==> src/rtl/sprite_table_writer_if.sv <==
// CPU-side store bus of the sprite attribute writer: halfword stores in,
// FIFO status (full / pending / sticky overflow) back to the CPU.
interface sprite_table_writer_if #(
  parameter int AW = 16
);
  logic          wr_en;
  logic          wr_half;
  logic [AW-1:0] wr_addr;
  logic [15:0]   wr_data;
  logic          clr_ovf;
  logic          full;
  logic          pending;
  logic          ovf;

  modport master (
    output wr_en, wr_half, wr_addr, wr_data, clr_ovf,
    input  full, pending, ovf
  );

  modport slave (
    input  wr_en, wr_half, wr_addr, wr_data, clr_ovf,
    output full, pending, ovf
  );
endinterface

==> src/rtl/sprite_table_writer.sv <==
// Pairs 16-bit CPU stores into 32-bit sprite attribute words, queues them and
// drains the queue into the sprite RAM write port only while vblank is high.
module sprite_table_writer #(
  parameter int DEPTH = 8,
  parameter int AW    = 16
) (
  input  logic                 clk,
  input  logic                 rst_n,
  input  logic                 vblank,
  sprite_table_writer_if.slave cpu,
  output logic                 ram_we,
  output logic [AW-1:0]        ram_addr,
  output logic [31:0]          ram_data
);

  localparam int PW = $clog2(DEPTH);

  typedef enum logic {IDLE, WRITE} state_t;

  state_t         state;
  state_t         nextState;
  logic [15:0]    lo;
  logic [AW+31:0] mem [DEPTH];
  logic [PW-1:0]  rdPtr;
  logic [PW-1:0]  wrPtr;
  logic [PW:0]    count;
  logic           ovfReg;
  logic           full;
  logic           commit;
  logic           push;
  logic           pop;

  // full comes from the registered count, so a pop in the same cycle never
  // makes room for a commit arriving alongside it.
  assign full   = (count == (PW+1)'(DEPTH));
  assign commit = cpu.wr_en && cpu.wr_half;
  assign push   = commit && !full;
  assign pop    = vblank && (count != '0);

  always_ff @(posedge clk or negedge rst_n) begin
    if (!rst_n) state <= IDLE;
    else        state <= nextState;
  end

  always_comb begin
    nextState = state;
    case (state)
      IDLE:  if (pop)  nextState = WRITE;
      WRITE: if (!pop) nextState = IDLE;
    endcase
  end

  always_comb begin
    ram_we = (state == WRITE);
  end

  always_ff @(posedge clk) begin
    if (push) mem[wrPtr] <= {cpu.wr_addr, cpu.wr_data, lo};
  end

  always_ff @(posedge clk or negedge rst_n) begin
    if (!rst_n) begin
      lo       <= '0;
      rdPtr    <= '0;
      wrPtr    <= '0;
      count    <= '0;
      ovfReg   <= 1'b0;
      ram_addr <= '0;
      ram_data <= '0;
    end else begin
      if (cpu.wr_en && !cpu.wr_half) lo <= cpu.wr_data;
      if (push) wrPtr <= wrPtr + 1'b1;
      if (pop) begin
        rdPtr                <= rdPtr + 1'b1;
        {ram_addr, ram_data} <= mem[rdPtr];
      end
      case ({push, pop})
        2'b10:   count <= count + 1'b1;
        2'b01:   count <= count - 1'b1;
        default: count <= count;
      endcase
      // A dropped commit in the same cycle as a clear keeps the flag set.
      if (commit && full)   ovfReg <= 1'b1;
      else if (cpu.clr_ovf) ovfReg <= 1'b0;
    end
  end

  assign cpu.full    = full;
  assign cpu.ovf     = ovfReg;
  assign cpu.pending = (count != '0) || ram_we;

endmodule

==> src/flat_wrapper.sv <==
// flat-port wrapper written by rule: the top's interface ports become plain ports
module sprite_table_writer_flat 
#(
  parameter int DEPTH = 8,
  parameter int AW    = 16
)
  (clk, rst_n, vblank, ram_we, ram_addr, ram_data, cpu_wr_en, cpu_wr_half, cpu_wr_addr, cpu_wr_data, cpu_clr_ovf, cpu_full, cpu_pending, cpu_ovf);
  sprite_table_writer_if #(.AW(AW)) cpu_i ();
  input  logic clk;
  input  logic rst_n;
  input  logic vblank;
  output logic ram_we;
  output logic [AW-1:0] ram_addr;
  output logic [31:0] ram_data;
  input wire logic [$bits(cpu_i.wr_en)-1:0] cpu_wr_en;
  input wire logic [$bits(cpu_i.wr_half)-1:0] cpu_wr_half;
  input wire logic [$bits(cpu_i.wr_addr)-1:0] cpu_wr_addr;
  input wire logic [$bits(cpu_i.wr_data)-1:0] cpu_wr_data;
  input wire logic [$bits(cpu_i.clr_ovf)-1:0] cpu_clr_ovf;
  output wire logic [$bits(cpu_i.full)-1:0] cpu_full;
  output wire logic [$bits(cpu_i.pending)-1:0] cpu_pending;
  output wire logic [$bits(cpu_i.ovf)-1:0] cpu_ovf;
  assign cpu_i.wr_en = cpu_wr_en;
  assign cpu_i.wr_half = cpu_wr_half;
  assign cpu_i.wr_addr = cpu_wr_addr;
  assign cpu_i.wr_data = cpu_wr_data;
  assign cpu_i.clr_ovf = cpu_clr_ovf;
  assign cpu_full = cpu_i.full;
  assign cpu_pending = cpu_i.pending;
  assign cpu_ovf = cpu_i.ovf;
  sprite_table_writer #(.DEPTH(DEPTH), .AW(AW)) u_core (.clk(clk), .rst_n(rst_n), .vblank(vblank), .cpu(cpu_i), .ram_we(ram_we), .ram_addr(ram_addr), .ram_data(ram_data));
endmodule
==> config.mk <==
export PLATFORM = asap7
export DESIGN_NAME = sprite_table_writer_flat
export DESIGN_NICKNAME = d
export VERILOG_FILES = /design/src/rtl/sprite_table_writer_if.sv /design/src/rtl/sprite_table_writer.sv /design/src/flat_wrapper.sv
export SDC_FILE = /design/constraint.sdc
export NUM_CORES = 1
export LEC_CHECK = 0
export ABC_AREA = 0
export BUFFER_PORTS_ARGS = -buffer_cell BUFx2_ASAP7_75t_R
export CELL_PAD_IN_SITES_DETAIL_PLACEMENT = 0
export CELL_PAD_IN_SITES_GLOBAL_PLACEMENT = 1
export CORE_MARGIN = 1.5
export CORE_UTILIZATION = 50
export CORNER = TC
export DETAILED_ROUTE_END_ITERATION = 12
export PLACE_DENSITY_LB_ADDON = 0.12
export SYNTH_ARGS = -nofsm -noshare
export SYNTH_HDL_FRONTEND = slang
export SYNTH_SLANG_ARGS = --single-unit
==> constraint.sdc <==
# times in ps, capacitances in fF
create_clock -name clk -period 430 [get_ports clk]
set_clock_uncertainty 15 [all_clocks]
set_input_delay 43 -clock clk [delete_from_list [all_inputs] [get_ports clk]]
set_output_delay 43 -clock clk [all_outputs]
set_load 1 [all_outputs]
==> flow_summary.ini <==
[status]
status = finished clean

[clocking]
clkSlewWorstSetupHoldPaths_ps = 17
cts_tree = built
clkSinkCount = 460
htree_levels = 1
cts-root-buf = BUFx8
cts_buffer_depth = 3
numCtsBuffers = 26
clkLatencyLatePin_ps = 99

[critical_path]
cpMaxStageDelayCell = DFFASRHQNx1
crit_chain = AND3x2 -> AOI21x1 -> AND4x2 -> BUFx6f -> NOR2x1 -> AO21x2 -> BUFx2
cp_top_family = simple AND/OR/NAND/NOR gates
cp.arrival_ps = 450
cp.depth = 7
path_buf_inv = 2
reg2regPathDepth = 7
end_kind = flop
slowest_delay_ps = 78
crit_type = reg -> reg
cp-start-kind = flop
critPathRequiredTime_ps = 503
worstPathMaxFanout = 30

[grt]
grt_pass1_wl_um = 9980
grt_util_all_layers_pct = 10.2
grt_max_degree = 121
grt_pass1_vias = 18032
grt.overflow.total = 0

[job]
cap_violations = 0

[cells_and_area]
final_layout_size_suffix_gt1_share_pct = 39.5
syn2layout_area_growth_pct = 8.08
stdcell_count = 2632
nNetsFinal = 2471
layout_common_cells = DFFHQNx1, NAND2x1, INVx1, BUFx2, AND2x2
layout_commonest_cell = DFFHQNx1
diodes = 0
fin_area_um2 = 325

[die]
io_pins = 90
start_util_pct = 50.6
rows = 90
die_h_um = 27.5
die_area_um2 = 757
core_area_um2 = 594
die_w_um = 27.5

[power]
p_leak_uw = 0.276
power.density_nw_per_um2 = 18900
peakVddDrop_mv = 8.57
power_uw = 6150

[route]
drtPass1Iterations = 4
vias_per_cell = 7.51
wl_per_cell_um = 2.50
wl_um = 6580
initialDrtViolationCount = 439
postRouteAntennaNets = 0
vias = 19761
route.detailed.drc = 0

[placed_design]
io_buffer_count = 89
gp_congestion = 0.536
dpl_cell_area_um2 = 304
hpwlAfterDp_um = 3870
dpl.cell_count = 2452

[timing]
tightest_slew_ps = 291
finalCriticalPeriod_ps = 378
fmax_ghz = 2.65
setup_viol = 0
slew_viol_final = 0
fin_crit_sh_pct = 87.8
max-slew-margin-rel_pct = 9.18
rsz0062_at_grt = false
fin_tns_setup_ps = 0
hold_violations = 0

[yosys]
ys_seq_area_share_pct = 46.8
syn_area_per_cell_um2 = 0.134
synthArstFlopShare_pct = 16.5
ys_warn_count = 1
synth.cell_area_um2 = 301
synthDistinctLibCells = 30
syn_inst = 2236
synth_seq_cells = 460
synth_flop_cell = DFFHQNx1

[min_path]
min_path_type = in -> async
where the power goes:
group          switching, µW  leakage, µW  total [µW]  internal (µW)
registers                378        0.102        2790           2410
logic                   1100        0.157        2380           1270
clock network            459       0.0174         984            525
total                   1940        0.276        6150           4210
sequential cells by signal (all words and copies together), names as in the netlist:
signal / count
u_core.rdPtr: 3
u_core.ram_we: 1
u_core.ram_addr: 16
u_core.mem: 384
u_core.cpu.ovf: 1
u_core.wrPtr: 3
u_core.ram_data: 32
u_core.lo: 16
u_core.count: 4
worst min-delay path, stage by stage:
cell and delay, ps:
BUFx2 13, BUFx2 16, BUFx2 16, BUFx3 15
BUFx2 20, BUFx3 27
area by class of cell:
| cell class | instances | area [µm²] |
|---|---|---|
| inverters | 255 | 11.2 |
| multi-input cells | 1340 | 131 |
| repair buffers | 273 | 22.2 |
| well taps | 180 | 5.25 |
| clock buffers | 42 | 10.7 |
| flip-flops and latches | 460 | 141 |
| tie cells | 76 | 3.32 |
| clock inverters | 6 | 0.889 |
| fillers | 3130 | 270 |
stage by stage:
step,utilization [%],worst slack [ps],hold WS (ps)
2_1_floorplan,-,65.2,6.84
3_3_place_gp,51.1,89.9,38.2
3_5_place_dp,51.1,85.7,38.7
4_1_cts,54.6,59.7,0.224
5_1_grt,54.7,45.9,1.44
6_report,54.7,52.4,4.00
metal layers:
layer / up-vias / track usage (%) / wire [µm]
M1: 7627 / - / -
M2: 11173 / 24.8 / 2720
M3: 866 / 21.8 / 3300
M4: 95 / 1.38 / 460
M5: 0 / 1.25 / 102
M6: 0 / 0 / 0
M7: - / 0 / 0
repair_timing:
action / CTS / global route
hold endpoints to repair: 325 / 4
hold buffers: 131 / 1
setup buffers: 0 / 0
worst paths after layout:
path | slack, ps | to | start
min in group clk | 7 | u_core.mem[3][23] | cpu_wr_data[7]
hold / removal | 4 | u_core.ram_data[16] | rst_n
hold reg to reg | 38 | u_core.mem[0][10] | u_core.mem[0][10]
setup / recovery | 52 | u_core.mem[4][35] | u_core.count[1]
setup reg to reg | 52 | u_core.mem[4][35] | u_core.count[1]
max in group asynchronous | 319 | u_core.ram_data[25] | rst_n
cell families after synthesis:
kind of cell,share of synthesized area [%]
simple gates,20.4
buf+inv,9.70
xor+xnor,0.320
other cells,0.0146
fa+ha+maj,0.0679
compound gates,22.6
flops,46.8
cell usage after synthesis (2+ instances only):
master | n | area, µm²
BUFx3 | 31 | 2.71
DFFASRHQNx1 | 76 | 28.8
BUFx2 | 120 | 8.75
OR4x1 | 4 | 0.408
BUFx6f | 8 | 1.17
OR3x1 | 8 | 0.700
AO21x2 | 128 | 13.1
AOI21x1 | 66 | 7.70
AND4x2 | 4 | 0.467
OAI21x1 | 2 | 0.233
OR5x1 | 48 | 5.60
NAND2x1 | 266 | 23.3
XNOR2x2 | 5 | 0.802
AND3x1 | 5 | 0.437
AO21x1 | 144 | 12.6
INVx1 | 255 | 11.2
AND4x1 | 3 | 0.306
BUFx12f | 20 | 5.25
OA211x2 | 192 | 22.4
NOR2x1 | 145 | 12.7
AND2x2 | 198 | 17.3
DFFHQNx1 | 384 | 112
OA21x2 | 117 | 11.9
No activity file was read; power rests on OpenSTA's default activity.
